This design was run with a modified .lib file in place of the original IHP SG13G2 PDK's. Gate delays, capacitances and power were changed (see the excerpt below), so these are not the results of the original IHP SG13G2. The PDK's .lef, .gds and wire RC files are unchanged.

===== src/rtl/serial_subtractor_pkg.sv =====
// Shared definitions for the bit-serial arithmetic units.
// FSM state encodings and the default operand width.
package serial_subtractor_pkg;

  localparam int SUB_WIDTH_DEF = 8;

  typedef enum logic [1:0] {
    ST_IDLE  = 2'd0,
    ST_SHIFT = 2'd1,
    ST_DONE  = 2'd2
  } state_t;

endpackage


===== src/rtl/serial_subtractor_full_subtractor.sv =====
// One-bit full subtractor: x - y - bin.
// Produces the difference bit and the outgoing borrow.
module full_subtractor (
  input  logic x,
  input  logic y,
  input  logic bin,
  output logic d,
  output logic bout
);

  logic w_xy;

  // Difference and borrow for a single bit position
  always_comb begin
    w_xy = x ^ y;
    d    = w_xy ^ bin;
    bout = (~x & y) | (~w_xy & bin);
  end

endmodule


===== src/rtl/serial_subtractor.sv =====
// Bit-serial unsigned subtractor, LSB first, one bit per clock.
// start/busy/done framing; results held until the next completion.
module serial_subtractor
  import serial_subtractor_pkg::*;
#(
  parameter int WIDTH = SUB_WIDTH_DEF
) (
  input  logic             clk,
  input  logic             rst,
  input  logic             start,
  input  logic [WIDTH-1:0] a_in,
  input  logic [WIDTH-1:0] b_in,
  output logic             busy,
  output logic             done,
  output logic [WIDTH-1:0] diff,
  output logic             borrow_out,
  output logic             zero
);

  localparam int CW = (WIDTH > 1) ? $clog2(WIDTH) : 1;
  localparam logic [CW-1:0] LAST = CW'(WIDTH - 1);

  state_t           r_state;
  logic [WIDTH-1:0] r_a_sr;
  logic [WIDTH-1:0] r_b_sr;
  logic [WIDTH-1:0] r_res_sr;
  logic             r_bor;
  logic [CW-1:0]    r_cnt;
  logic             r_busy;
  logic             r_done;
  logic [WIDTH-1:0] r_diff;
  logic             r_borrow;
  logic             r_zero;

  logic             w_d;
  logic             w_bor_nxt;
  logic [WIDTH-1:0] w_res_nxt;
  logic             w_last;

  full_subtractor u_fs (
    .x    (r_a_sr[0]),
    .y    (r_b_sr[0]),
    .bin  (r_bor),
    .d    (w_d),
    .bout (w_bor_nxt)
  );

  // Next result word and final-bit detect
  always_comb begin
    w_res_nxt = {w_d, r_res_sr[WIDTH-1:1]};
    w_last    = (r_cnt == LAST);
  end

  // Control FSM, shift datapath and registered result outputs
  always_ff @(posedge clk or posedge rst) begin
    if (rst) begin
      r_state  <= ST_IDLE;
      r_a_sr   <= '0;
      r_b_sr   <= '0;
      r_res_sr <= '0;
      r_bor    <= 1'b0;
      r_cnt    <= '0;
      r_busy   <= 1'b0;
      r_done   <= 1'b0;
      r_diff   <= '0;
      r_borrow <= 1'b0;
      r_zero   <= 1'b0;
    end else begin
      r_done <= 1'b0;
      unique case (r_state)
        ST_IDLE: begin
          if (start) begin
            r_a_sr   <= a_in;
            r_b_sr   <= b_in;
            r_res_sr <= '0;
            r_bor    <= 1'b0;
            r_cnt    <= '0;
            r_busy   <= 1'b1;
            r_state  <= ST_SHIFT;
          end
        end
        ST_SHIFT: begin
          r_a_sr   <= r_a_sr >> 1;
          r_b_sr   <= r_b_sr >> 1;
          r_res_sr <= w_res_nxt;
          r_bor    <= w_bor_nxt;
          if (w_last) begin
            r_cnt    <= '0;
            r_busy   <= 1'b0;
            r_done   <= 1'b1;
            r_diff   <= w_res_nxt;
            r_borrow <= w_bor_nxt;
            r_zero   <= (w_res_nxt == '0);
            r_state  <= ST_DONE;
          end else begin
            r_cnt <= r_cnt + CW'(1);
          end
        end
        ST_DONE: begin
          r_state <= ST_IDLE;
        end
        default: begin
          r_state <= ST_IDLE;
        end
      endcase
    end
  end

  assign busy       = r_busy;
  assign done       = r_done;
  assign diff       = r_diff;
  assign borrow_out = r_borrow;
  assign zero       = r_zero;

endmodule

===== config.mk =====
export PLATFORM = ihp-sg13g2
export DESIGN_NAME = serial_subtractor
export DESIGN_NICKNAME = d
export VERILOG_FILES = /design/src/rtl/serial_subtractor_pkg.sv /design/src/rtl/serial_subtractor_full_subtractor.sv /design/src/rtl/serial_subtractor.sv
export SDC_FILE = /design/constraint.sdc
export NUM_CORES = 1
export LEC_CHECK = 0
export BUFFER_PORTS_ARGS = -buffer_cell sg13g2_buf_2
export CAP_MARGIN = 20
export CORE_AREA = 25 25 111 114
export DETAILED_ROUTE_END_ITERATION = 10
export DIE_AREA = 0 0 136 139
export GPL_TIMING_DRIVEN = 0
export LIB_FILES = /design/modified/sg13g2_stdcell_typ_1p20V_25C.lib
export PLACE_DENSITY = 0.67
export SKIP_CTS_REPAIR_TIMING = 1
export SYNTH_ARGS = -nofsm -noshare
export SYNTH_HDL_FRONTEND = slang
export SYNTH_SLANG_ARGS = --single-unit

===== constraint.sdc =====
create_clock -name clk -period 2.5 [get_ports clk]
set_input_delay 0 -clock clk [delete_from_list [all_inputs] [get_ports clk]]
set_output_delay 0 -clock clk [all_outputs]
set_load 0.02 [all_outputs]

===== ihp-sg13g2_excerpts/config.mk =====
# Some lines of ihp-sg13g2/config.mk
# A value set with ?= is a default, which the design's own settings replace.
export DONT_USE_CELLS += \
sg13g2_lgcp_1 \
sg13g2_sighold \
sg13g2_slgcp_1 \
sg13g2_dfrbp_2
export MIN_ROUTING_LAYER    ?= Metal2
export MAX_ROUTING_LAYER    ?= Metal5

===== ihp-sg13g2_excerpts/tech.lef =====
# Some lines of ihp-sg13g2/lef/sg13g2_tech.lef
LAYER Metal2
  TYPE ROUTING ;
  DIRECTION VERTICAL ;
  PITCH 0.48 ;
  WIDTH 0.20 ;
END Metal2
LAYER Metal3
  TYPE ROUTING ;
  DIRECTION HORIZONTAL ;
  PITCH 0.42 ;
  WIDTH 0.20 ;
END Metal3
LAYER Metal4
  TYPE ROUTING ;
  DIRECTION VERTICAL ;
  PITCH 0.48 ;
  WIDTH 0.20 ;
END Metal4
LAYER Metal5
  TYPE ROUTING ;
  DIRECTION HORIZONTAL ;
  PITCH 0.42 ;
  WIDTH 0.20 ;
END Metal5
# Some lines of ihp-sg13g2/lef/sg13g2_stdcell.lef
SITE CoreSite
  CLASS CORE ;
  SIZE 0.48 BY 3.78 ;
END CoreSite

===== ihp-sg13g2_excerpts/setRC.tcl =====
# Some lines of ihp-sg13g2/setRC.tcl
# kohm/um and pF/um, for estimates until the routed wires are extracted.
set_layer_rc -layer Metal2 -resistance 2.53519E-03 -capacitance 1.69121E-04
set_layer_rc -layer Metal3 -resistance 1.54329E-03 -capacitance 1.82832E-04
set_layer_rc -layer Metal4 -resistance 6.31424E-04 -capacitance 1.66454E-04
set_layer_rc -layer Metal5 -resistance 6.84051E-04 -capacitance 8.57431E-05
set_wire_rc -signal -resistance 2.07259E-03 -capacitance 1.73072E-04
set_wire_rc -clock -resistance 2.48603E-03 -capacitance 1.44812E-04

===== ihp-sg13g2_excerpts/modified/cells.lib =====
/* modified .lib (not the original values) */
/* Excerpt of the modified library that the flow read. Cells: for some kinds of gate, the type with
   the most instances after synthesis of the first run. It also covers part of the worst setup path
   after synthesis of the first run. Delay tables are given for some arcs of that path, cut to the
   rows and columns near its slews and loads. Of an arc's conditions, only those that set its delay
   on the path are kept. Further tables are examples, with their first few index points only.
   Everything else is left out. */
/* /design/modified/sg13g2_stdcell_typ_1p20V_25C.lib (modified) */
library (sg13g2_stdcell_typ_1p20V_25C) {
  delay_model : table_lookup;
  capacitive_load_unit (1,pf);
  leakage_power_unit : "1pW";
  time_unit : "1ns";
  voltage_unit : "1V";
  nom_voltage : 1.2;
  power_lut_template (POWER_7x7ds1) {
    variable_1 : input_transition_time;
    variable_2 : total_output_net_capacitance;
  }
  lu_table_template (TIMING_DELAY_7x7ds1) {
    variable_1 : input_net_transition;
    variable_2 : total_output_net_capacitance;
  }
  power_lut_template (passive_POWER_7x1ds1) {
    variable_1 : input_transition_time;
  }
  cell (sg13g2_a22oi_1) {
    area : 10.8486;
    cell_leakage_power : 101.371;
    pin (Y) {
      direction : "output";
      function : "!((A1*A2)+(B1*B2))";
      max_capacitance : 0.3;
      timing () {
        related_pin : "A1";
        timing_sense : negative_unate;
        timing_type : combinational;
        cell_rise (TIMING_DELAY_7x7ds1) {
          index_1 ("0.0186, 0.0966");
          index_2 ("0.001, 0.0234, 0.039");
          values ( \
            "0.0794907, 0.272758, 0.405339", \
            "0.120581, 0.321718, 0.454847" \
          );
        }
      }
    }
    pin (A1) {
      direction : "input";
      capacitance : 0.00332086;
    }
    pin (A2) {
      direction : "input";
      capacitance : 0.00331239;
    }
    pin (B1) {
      direction : "input";
      capacitance : 0.00325052;
    }
    pin (B2) {
      direction : "input";
      capacitance : 0.00322647;
    }
  }
  cell (sg13g2_buf_2) {
    area : 9.072;
    cell_leakage_power : 147.051;
    pin (X) {
      direction : "output";
      function : "A";
      max_capacitance : 0.6;
    }
    pin (A) {
      direction : "input";
      capacitance : 0.00343123;
    }
  }
  cell (sg13g2_buf_8) {
    area : 23.5872;
    pin (X) {
      direction : "output";
      function : "A";
      max_capacitance : 2.4;
      timing () {
        related_pin : "A";
        timing_sense : positive_unate;
        timing_type : combinational;
        cell_rise (TIMING_DELAY_7x7ds1) {
          index_1 ("0.0966, 0.174");
          index_2 ("0.001, 0.1872");
          values ( \
            "0.0899314, 0.160987", \
            "0.113545, 0.186486" \
          );
        }
      }
    }
    pin (A) {
      direction : "input";
      capacitance : 0.0112212;
    }
  }
  cell (sg13g2_dfrbpq_1) {
    area : 48.9888;
    cell_leakage_power : 520.726;
    pin (Q) {
      direction : "output";
      function : "IQ";
      max_capacitance : 0.3;
      timing () {
        related_pin : "CLK";
        timing_sense : non_unate;
        timing_type : rising_edge;
        cell_rise (TIMING_DELAY_7x7ds1) {
          index_1 ("0.0186, 0.0966, 0.174");
          index_2 ("0.0234, 0.039");
          values ( \
            "0.234849, 0.280764", \
            "0.275284, 0.321322", \
            "0.302365, 0.348391" \
          );
        }
      }
    }
    pin (CLK) {
      direction : "input";
      capacitance : 0.00293586;
      internal_power () {
        rise_power (passive_POWER_7x1ds1) {
          index_1 ("0.0186, 0.0966");
          values ( \
            "0.00773276, 0.00746235" \
          );
        }
      }
    }
    pin (D) {
      direction : "input";
      capacitance : 0.0015048;
    }
    pin (RESET_B) {
      direction : "input";
      capacitance : 0.00539186;
    }
    ff (IQ,IQN) {
      clear : "RESET_B'";
      clocked_on : "CLK";
      next_state : "D";
    }
  }
  cell (sg13g2_inv_1) {
    area : 5.4432;
    cell_leakage_power : 51.0326;
    pin (Y) {
      direction : "output";
      function : "!(A)";
      max_capacitance : 0.3;
      timing () {
        related_pin : "A";
        timing_sense : negative_unate;
        timing_type : combinational;
        cell_rise (TIMING_DELAY_7x7ds1) {
          index_1 ("0.0186, 0.0966, 0.174");
          index_2 ("0.001, 0.0234, 0.039");
          values ( \
            "0.0205647, 0.0848969, 0.128137", \
            "0.0398334, 0.127379, 0.172342", \
            "0.0494593, 0.16103, 0.211237" \
          );
        }
      }
    }
    pin (A) {
      direction : "input";
      capacitance : 0.0029248;
    }
  }
  cell (sg13g2_mux2_1) {
    area : 18.144;
    cell_leakage_power : 288.217;
    pin (X) {
      direction : "output";
      function : "(!S*A0)+(S*A1)";
      max_capacitance : 0.3;
      internal_power () {
        related_pin : "S";
        rise_power (POWER_7x7ds1) {
          index_1 ("0.0186, 0.0966");
          index_2 ("0.001, 0.0234");
          values ( \
            "0.00653527, 0.00680931", \
            "0.00646951, 0.00672965" \
          );
        }
      }
    }
    pin (A0) {
      direction : "input";
      capacitance : 0.00369813;
    }
    pin (A1) {
      direction : "input";
      capacitance : 0.00383653;
    }
    pin (S) {
      direction : "input";
      capacitance : 0.00671691;
    }
  }
  cell (sg13g2_mux2_2) {
    area : 19.9584;
    pin (X) {
      direction : "output";
      function : "(!S*A0)+(S*A1)";
      max_capacitance : 0.6;
      timing () {
        related_pin : "S";
        timing_sense : negative_unate;
        timing_type : combinational;
        when : "(A0 * !A1)";
        cell_fall (TIMING_DELAY_7x7ds1) {
          index_1 ("0.0186, 0.0966");
          index_2 ("0.001, 0.0468");
          values ( \
            "0.148763, 0.221855", \
            "0.179785, 0.253112" \
          );
        }
      }
    }
    pin (A0) {
      direction : "input";
      capacitance : 0.00368687;
    }
    pin (A1) {
      direction : "input";
      capacitance : 0.00382411;
    }
    pin (S) {
      direction : "input";
      capacitance : 0.0067061;
    }
  }
  cell (sg13g2_nand2_1) {
    area : 7.2576;
    cell_leakage_power : 77.9958;
    pin (Y) {
      direction : "output";
      function : "!(A*B)";
      max_capacitance : 0.3;
    }
    pin (A) {
      direction : "input";
      capacitance : 0.00366513;
    }
    pin (B) {
      direction : "input";
      capacitance : 0.00378221;
    }
  }
  cell (sg13g2_nand3_1) {
    area : 9.072;
    pin (Y) {
      direction : "output";
      function : "!(A*B*C)";
      max_capacitance : 0.3;
      timing () {
        related_pin : "A";
        timing_sense : negative_unate;
        timing_type : combinational;
        cell_fall (TIMING_DELAY_7x7ds1) {
          index_1 ("0.0966, 0.174, 0.3294");
          index_2 ("0.0234, 0.039");
          values ( \
            "0.236618, 0.338635", \
            "0.275039, 0.379074", \
            "0.339216, 0.453575" \
          );
        }
      }
    }
    pin (A) {
      direction : "input";
      capacitance : 0.00365731;
    }
    pin (B) {
      direction : "input";
      capacitance : 0.00382205;
    }
    pin (C) {
      direction : "input";
      capacitance : 0.00378355;
    }
  }
  cell (sg13g2_nor2_1) {
    area : 7.2576;
    cell_leakage_power : 72.1434;
    pin (Y) {
      direction : "output";
      function : "!(A+B)";
      max_capacitance : 0.3;
    }
    pin (A) {
      direction : "input";
      capacitance : 0.00440899;
    }
    pin (B) {
      direction : "input";
      capacitance : 0.00423264;
    }
  }
  cell (sg13g2_nor2_2) {
    area : 10.8864;
    pin (Y) {
      direction : "output";
      function : "!(A+B)";
      max_capacitance : 0.3;
      timing () {
        related_pin : "B";
        timing_sense : negative_unate;
        timing_type : combinational;
        cell_rise (TIMING_DELAY_7x7ds1) {
          index_1 ("0.174, 0.3294");
          index_2 ("0.001, 0.0234");
          values ( \
            "0.0758181, 0.197168", \
            "0.0936867, 0.250096" \
          );
        }
      }
    }
    pin (A) {
      direction : "input";
      capacitance : 0.00841481;
    }
    pin (B) {
      direction : "input";
      capacitance : 0.00812626;
    }
  }
  cell (sg13g2_o21ai_1) {
    area : 9.072;
    cell_leakage_power : 79.7832;
    pin (Y) {
      direction : "output";
      function : "!((A1+A2)*B1)";
      max_capacitance : 0.3;
      timing () {
        related_pin : "A1";
        timing_sense : negative_unate;
        timing_type : combinational;
        cell_rise (TIMING_DELAY_7x7ds1) {
          index_1 ("0.0186, 0.0966, 0.174");
          index_2 ("0.001, 0.0234");
          values ( \
            "0.0848887, 0.284006", \
            "0.121092, 0.325161", \
            "0.144633, 0.360382" \
          );
        }
      }
      internal_power () {
        related_pin : "B1";
        rise_power (POWER_7x7ds1) {
          index_1 ("0.0186, 0.0966, 0.174");
          index_2 ("0.001, 0.0234");
          values ( \
            "0.00153626, 0.00200214", \
            "0.00139714, 0.00178803", \
            "0.00153165, 0.00165681" \
          );
        }
      }
    }
    pin (A1) {
      direction : "input";
      capacitance : 0.00380985;
    }
    pin (A2) {
      direction : "input";
      capacitance : 0.00377488;
    }
    pin (B1) {
      direction : "input";
      capacitance : 0.00362688;
    }
  }
  cell (sg13g2_xnor2_1) {
    area : 14.5152;
    cell_leakage_power : 177.238;
    pin (Y) {
      direction : "output";
      function : "!(A^B)";
      max_capacitance : 0.3;
      timing () {
        related_pin : "A";
        timing_sense : non_unate;
        timing_type : combinational;
        cell_rise (TIMING_DELAY_7x7ds1) {
          index_1 ("0.0186, 0.0966, 0.174");
          index_2 ("0.001, 0.0234");
          values ( \
            "0.0669072, 0.22929", \
            "0.100783, 0.268857", \
            "0.121828, 0.303031" \
          );
        }
      }
    }
    pin (A) {
      direction : "input";
      capacitance : 0.00562179;
    }
    pin (B) {
      direction : "input";
      capacitance : 0.00508831;
    }
  }
}

(results with the modified .lib)
# == After elaboration in Yosys (flattened, before gate mapping) ==
# Cells that the tools add are included.
# totals
regBits,42
in_bits,19
out_inout_bits,12
elab_cells,49
# classes
n_eq_ne,4
n_bitwise,7
n_reduce_logical,7
addsub,1
mux,19
# op_table
operator,count
8-bit case mux with 2 select lines,3
8-bit two-way mux,3
8-bit zero test,1
3-bit two-way mux,2
3-bit case mux with 2 select lines,1
2-bit AND reduction,3
1-bit two-way mux,5
2-bit two-way mux,2
"2-bit != test, second input constant",2
1-bit case mux with 2 select lines,2
2-bit case mux with 2 select lines,1
"3-bit by 1-bit adder with 3-bit output, second input constant",1
"3-bit == test, second input constant",1
3-bit AND reduction,1
1-bit AND,2
"2-bit by 1-bit == test with 1-bit output, second input constant",1
2-bit zero test,1
1-bit NOT,2
2-bit nonzero test,1
1-bit XOR,2
1-bit bitwise OR,1

# == Depth between registers and ports, before layout ==
# Gate-level depths: netlist of the first run.
# logic_depth
depth_word,5
mapped_depth,6
mapped_depth_nobuf,4

# == Cells and area by module ==
# Synthesis of the first run repeated with hierarchy kept, for this count alone.
# unflattened
hier_cells,142
hier_area_um2,3276.4
# by_module_without_submodules
module,cells_per_inst,instances,area_each_um2
serial_subtractor,137,1,3223.8
full_subtractor,5,1,52.6

# == Least setup slack after synthesis of the first run ==
# Ideal clock, no wire load.
# synth_path
kind,reg2reg
startpoint,register r_cnt[0]
endpoint,"register r_diff[7], in the netlist diff[7]"
slack_ns,1.414
period_less_slack_ns,1.086
n_path_buf,1
arrival_ns,0.956
t_required_ns,2.370
path_stages_with_launch,5
setup_ns,0.130
cell_sequence,dfrbpq_1 nand3_1 nor2_2 buf_8 mux2_2
# synth_via
elab_chain_len,2
# synth_lines
element,line,source
"start, declared",serial_subtractor.sv:28,logic [CW-1:0] r_cnt;
"start signal, assigned",serial_subtractor.sv:96,r_cnt <= r_cnt + CW'(1);
3-bit == test,serial_subtractor.sv:51,w_last = (r_cnt == LAST);
2-bit AND reduction (no source line),--,
"end signal, assigned",serial_subtractor.sv:91,r_diff <= w_res_nxt;
"end, declared",serial_subtractor.sv:31,logic [WIDTH-1:0] r_diff;
# Every way passes these cells.
# A chain may end at the register's enable or synchronous reset.

# == Worst setup path in the final report of the first run ==
# layout_path
startpoint,register r_cnt[0]
endpoint,"register r_diff[5], in the netlist diff[5]"
# The elaborated chain is that of the path after synthesis.

# == Use of the excerpt's cells after synthesis of the first run ==
# synth_cells_by_type
lib_cell,count,area_um2
dfrbpq_1,41,2008.5
mux2_1,28,508.0
o21ai_1,13,117.9
inv_1,12,65.3
a22oi_1,10,108.5
mux2_2,9,179.6
nand2_1,4,29.0
nor2_1,4,29.0
buf_2,3,27.2
nand3_1,3,27.2
xnor2_1,2,29.0
buf_8,1,23.6
nor2_2,1,10.9
other types (7),12,108.9
all cells,143,3272.8

# == Worst setup path after synthesis of the first run, arc by arc ==
# Ideal clock, no wire load.
# synth_launch
kind,reg2reg
launch_clk_at_ns,0.0000
# synth_path_arcs
lib_cell,pins,edge_in_out,in_slew_ns,load_cap_pF,arc_delay_ns,out_arrival_ns
dfrbpq_1,CLK to Q,rise to rise,0.0000,0.0250,0.2299,0.2299
nand3_1,A to Y,rise to fall,0.1161,0.0256,0.2608,0.4907
nor2_2,B to Y,fall to rise,0.2546,0.0151,0.1730,0.6637
buf_8,A to X,rise to rise,0.1457,0.0673,0.1306,0.7943
mux2_2,S to X,rise to fall,0.0490,0.0015,0.1617,0.9560
# synth_capture
arrival_ns,0.9560
t_required_ns,2.3701
slack_ns,1.4141

(results with the modified .lib)
==> metrics, run 1 <==
status=complete, no violations; area of the die=between 15000 and 20000 µm²; post-synthesis net count=162; synth top area cells=sg13g2_dfrbpq_1, sg13g2_mux2_1, sg13g2_mux2_2; global-route wire length before repair=slightly below 9000 µm; switching power share of the total=around a third; Startpoint Class=flip-flop; buffer levels on the longest clock path=2; count of mapped cells out of synthesis=between 100 and 150; Worst Hold Class=primary input to flip-flop; Final Max Slew Viols=0; power dissipated by switching net loads=between 0.0006 and 0.0007 W; buffers added on ports=30; area after detailed placement=about 3600 µm²; dominant cell type by area after synthesis=sg13g2_dfrbpq_1; FMAX=650 MHz; number of global-route vias before repair=approximately 1.3k; Sinks on Clock Net=slightly above 40; count of unresolved DRC violations after routing=0; fraction of final layout cells with drive strength greater than 1=26.9%; clock network power share=between 10% and 20%; most common library cell in the layout ignoring fill and taps=sg13g2_dfrbpq_1; antenna viol nets, final=0; Max IR drop VDD=0.00342 V; slew at the pin closest to its max-slew limit=422 ps; P&R area growth vs syn=16.5%; power density cells=483 nW/µm²; Top-Level Pins=31; critical path peak fanout=8; buffer type at the clock tree root=sg13g2_buf_4; total via count after detailed routing=between 1k and 1.5k; detail-routed net length per standard cell=approximately 28 µm; top library cells by usage in the layout, fill and taps aside=sg13g2_dfrbpq_1, sg13g2_buf_2, sg13g2_mux2_1; Cell Int Power=between 0.001 and 0.0015 W; total of warnings raised by yosys=1; antenna violations before repair=0; sequential cell area fraction in the yosys report=61.4%; final core utilization=around half; finished layout cell area=between 3000 and 4000 µm²; arrival time of the worst setup path=roughly 1700 ps; die extent in y=roughly 140 µm; number of failing hold endpoints at the final stage=0; cts bufs inserted=9; critical setup path kind=flip-flop to flip-flop; post-route setup TNS=0 ps; total congestion overflow after global routing=0; row count=23; final setup violation count=0; data required time of the critical path=around 2600 ps; total area of multi-input combinational cells=~1100 µm²; relative slew slack=between 80 and 90%; unrepaired setup endpoints after global routing=no; count of routing violations after the opening detailed-route iteration=69; FF/Latch Area=roughly 2000 µm²; sequential fraction of design power=55.9%; pins over their fanout limit=0; core area=roughly 7400 µm²; minimum clock period after layout=approximately 1500 ps; FF+latch count, synth=between 40 and 50; fraction of power consumed by combinational cells=between 30% and 40%; average cell area after synthesis=22.9 µm²; wire length on Metal2=around 3300 µm; overall die width=approximately 140 µm; WL Metal4=between 30 and 40 µm; maximum number of pins on one net before global-route repair=9; half-perimeter wire length of the detailed placement result=around 4300 µm; gp weighted congestion=0.462; Well-Tap Cells=0; clock transition at the register clock pins on the worst setup and hold paths after CTS=approximately 40 ps; router iterations before antenna repair=4; Overall Global Routing Usage=around 4.3%; area share of the largest cell type after synthesis=61.4%; synthesized area=about 3300 µm²; insertion delay to the later sink of the worst-skew pair=~230 ps; Static Leakage=around 190 nW; Via-to-Cell Ratio=a little under 6; effective utilization at floorplan=about 44%; post-detailed-routing wire length=about 5500 µm; Layout Skew=about 3.6 ps; number of unique standard cell types used by synthesis=20; number of antenna cells inserted=0; Max H-tree Level=3; Net count, final=between 200 and 250; fillers=between 400 and 500; Metal3 wire length=~2300 µm; fraction of the cycle the final worst path needs=between 60% and 70%; TritonCTS clock tree=built; Worst Setup End Kind=flip-flop; Max-cap violations=0
Yosys cell counts:
library cell,number
sg13g2_nor2_2,1
sg13g2_nor2_1,4
sg13g2_nand2_1,4
sg13g2_a21oi_1,3
sg13g2_inv_4,1
sg13g2_buf_8,1
sg13g2_nor3_1,1
sg13g2_mux2_1,28
sg13g2_nor4_1,1
sg13g2_dfrbpq_1,41
sg13g2_inv_1,12
sg13g2_nand3_1,3
sg13g2_nor2b_1,2
sg13g2_o21ai_1,13
sg13g2_xnor2_1,2
sg13g2_nand2b_1,2
sg13g2_a22oi_1,10
sg13g2_buf_1,2
sg13g2_buf_2,3
sg13g2_mux2_2,9
state kept, by name, indices dropped and copies added, names as in the netlist:
signal      count
r_a_sr          8
diff            8
r_b_sr          8
r_cnt           3
done            1
busy            1
zero            1
r_bor           1
borrow_out      1
r_state         2
r_res_sr        7
through the flow:
step                hold WS, ps  setup slack, ps  total power (W)  std cells
floorplan                   203             1410          0.00143        143
global placement            254             1210          0.00157        173
detailed placement          264              971          0.00161        185
CTS                        36.0              946          0.00187        201
global route               21.9              832          0.00197        201
finish                     38.6              963          0.00184        201
final cells by class:
class	instances	area share [%]
flip-flops and latches	41	52.7
multi-input cells	83	29.4
repair buffers	42	9.42
clock buffers	16	4.76
inverters	13	2.00
plain buffers	6	1.71
layer usage:
metal	track usage, %	share of wire (%)	vias to the layer above
Metal1	-	-	645
Metal5	0	0	-
Metal3	6.14	41	10
Metal2	11.7	59	540
Metal4	0	0.67	0
worst max-delay path, cell delays in order, from the launching register on:
cell	delay [ps]
sg13g2_dfrbpq_1	280
sg13g2_nand3_1	340
sg13g2_nor2_2	210
sg13g2_buf_8	120
sg13g2_buf_1	240
sg13g2_mux2_2	220
cell families after synthesis:
logic type | Yosys count | share of synthesized area [%]
mux | 37 | 21.0
flops | 41 | 61.4
xor+xnor | 2 | 0.887
buf+inv | 19 | 4.32
simple gates | 18 | 4.66
compound gates | 26 | 7.75
final timing paths:
check,cells past startpoint,slack (ps),startpoint,end
worst min-delay path,3,40,b_in[3],r_b_sr[3]
max in group asynchronous,5,1860,rst,busy
worst min register to register,1,330,r_b_sr[4],r_b_sr[4]
worst max register to register,5,960,r_cnt[0],diff[5]
worst max-delay path,5,960,r_cnt[0],diff[5]
min in group asynchronous,4,250,rst,r_res_sr[2]
power by group through the flow:
stage / registers (W) / logic (W) / clock network [W]
2_1_floorplan: 0.00105 / 0.000389 / 0
3_3_place_gp: 0.00103 / 0.000542 / 0
3_5_place_dp: 0.00104 / 0.000573 / 0
4_1_cts: 0.00103 / 0.000580 / 0.000253
5_1_grt: 0.00105 / 0.000638 / 0.000282
6_report: 0.00103 / 0.000568 / 0.000245
Power figures use the tool's default switching activity.
==> run 2: changes to the inputs <==
==> constraint.sdc (replaced) <==
create_clock -name clk -period 1.5 [get_ports clk]
set_input_delay 0 -clock clk [delete_from_list [all_inputs] [get_ports clk]]
set_output_delay 0 -clock clk [all_outputs]
set_load 0.02 [all_outputs]
(results with the modified .lib)
==> run 2 against run 1 <==
  * Sequential cell count stayed put
  * Register-to-register slack got worse by 810 ps
  * Utilization is 0.34 points higher
  * Critical endpoint is now r_b_sr[5]
  * Largest power group unchanged
==> metrics, run 2 (synthesized netlist as in run 1, its figures left out) <==
status=complete, no violations; maximum number of pins on one net before global-route repair=9; insertion delay to the later sink of the worst-skew pair=approximately 240 ps; post-detailed-routing wire length=approximately 5600 µm; relative slew slack=83.1%; antenna violations before repair=0; Via-to-Cell Ratio=6.00; total congestion overflow after global routing=0; Startpoint Class=flip-flop; slew at the pin closest to its max-slew limit=between 400 and 500 ps; arrival time of the worst setup path=~1500 ps; P&R area growth vs syn=17.3%; gp weighted congestion=~0.46; cts bufs inserted=9; Top-Level Pins=31; count of routing violations after the opening detailed-route iteration=between 70 and 80; Sinks on Clock Net=just over 40; half-perimeter wire length of the detailed placement result=roughly 4300 µm; Net count, final=between 200 and 250; most common library cell in the layout ignoring fill and taps=sg13g2_dfrbpq_1; finished layout cell area=roughly 3800 µm²; sequential fraction of design power=55.7%; WL Metal4=approximately 100 µm; buffer levels on the longest clock path=2; antenna viol nets, final=0; pins over their fanout limit=0; core area=approximately 7400 µm²; minimum clock period after layout=1350 ps; count of unresolved DRC violations after routing=0; final setup violation count=0; Well-Tap Cells=0; fraction of the cycle the final worst path needs=89.8%; Final Max Slew Viols=0; top layer used by detailed routing=Metal4; router iterations before antenna repair=4; Cell Int Power=roughly 0.002 W; effective utilization at floorplan=44.1%; wire length on Metal2=3250 µm; buffer type at the clock tree root=sg13g2_buf_4; critical setup path kind=flip-flop to flip-flop; number of global-route vias before repair=1326; data required time of the critical path=1620 ps; clock transition at the register clock pins on the worst setup and hold paths after CTS=around 40 ps; area of the die=18900 µm²; TritonCTS clock tree=built; critical path peak fanout=8; Layout Skew=~4.0 ps; overall die width=~140 µm; power dissipated by switching net loads=roughly 0.0010 W; fraction of final layout cells with drive strength greater than 1=between 20% and 30%; fraction of power consumed by combinational cells=between 30% and 40%; area after detailed placement=3630 µm²; global-route wire length before repair=around 8700 µm; die extent in y=roughly 140 µm; clock network power share=a little over an eighth; power density cells=approximately 800 nW/µm²; Max H-tree Level=3; Metal3 wire length=about 2300 µm; total via count after detailed routing=~1.2k; Cell Count Post-Placement=185; buffers added on ports=30; unrepaired setup endpoints after global routing=no; Overall Global Routing Usage=4.31%; Max IR drop VDD=approximately 0.0057 V; Static Leakage=between 150 and 200 nW; Worst Setup End Kind=flip-flop; number of failing hold endpoints at the final stage=0; top library cells by usage in the layout, fill and taps aside=sg13g2_dfrbpq_1, sg13g2_buf_2, sg13g2_mux2_1; Worst Hold Class=primary input to flip-flop; switching power share of the total=roughly a third; detail-routed net length per standard cell=between 20 and 30 µm; most frequent cell on the critical path=sg13g2_buf_1; ordered list of cells on the worst path=o21ai_1 -> buf_1 -> buf_2 -> buf_1 -> mux2_1; slowest library cell on the worst path=sg13g2_dfrbpq_1; Max-cap violations=0; overall power after layout=~0.0031 W; Cell Count, Final, Fillers Out=204; number of antenna cells inserted=0; FMAX=around 740 MHz; fillers=415; maximum cell stage delay along the critical path=about 270 ps; row count=23
run 2: final timing paths:
path | start | to | slack (ps) | cells past startpoint
min | b_in[3] | r_b_sr[3] | 40 | 3
max | r_state[0] | r_b_sr[5] | 150 | 5
min in group asynchronous | rst | r_res_sr[2] | 250 | 4
max in group asynchronous | rst | r_b_sr[6] | 870 | 5
max reg2reg | r_state[0] | r_b_sr[5] | 150 | 5
min reg2reg | r_b_sr[4] | r_b_sr[4] | 330 | 1
run 2: per-layer routing:
metal	GRT usage [%]	vias to the layer above
Metal1	-	650
Metal2	11.7	550
Metal3	6.14	25
Metal4	0	0
Metal5	0	-
run 2: through the flow:
step | setup WS (ps) | util (%) | TNS [ps] | hold WS [ps]
final | 154 | 51.7 | 0 | 36.1
after detailed placement | -29.3 | 48.9 | -173 | 264
after global placement | 212 | 47.7 | 0 | 254
after global routing | 58.2 | 51.7 | 0 | 21.9
after floorplan | 414 | - | 0 | 203
after CTS | -53.9 | 51.3 | -330 | 36.0
run 2: power by group through the flow:
stage	combinational [W]	sequential, W	clock (W)
after floorplan	0.000648	0.00174	0
after global placement	0.000903	0.00171	0
after detailed placement	0.000956	0.00173	0
after CTS	0.000966	0.00172	0.000422
after global routing	0.00107	0.00176	0.000471
final	0.000954	0.00172	0.000411
run 2: area by class of cell:
cell class	count	area [µm²]	area share, %
repair buffers	45	385	10.0
plain buffers	6	65.3	1.70
flip-flops and latches	41	2010	52.3
multi-input cells	83	1120	29.3
clock buffers	16	181	4.73
inverters	13	76.2	1.98
run 2: critical path, delay by kind of cell, from the launching register on:
kind,cells,cell delay (ps)
compound gates,1,160
buf+inv,3,590
flops,1,270
mux,1,210
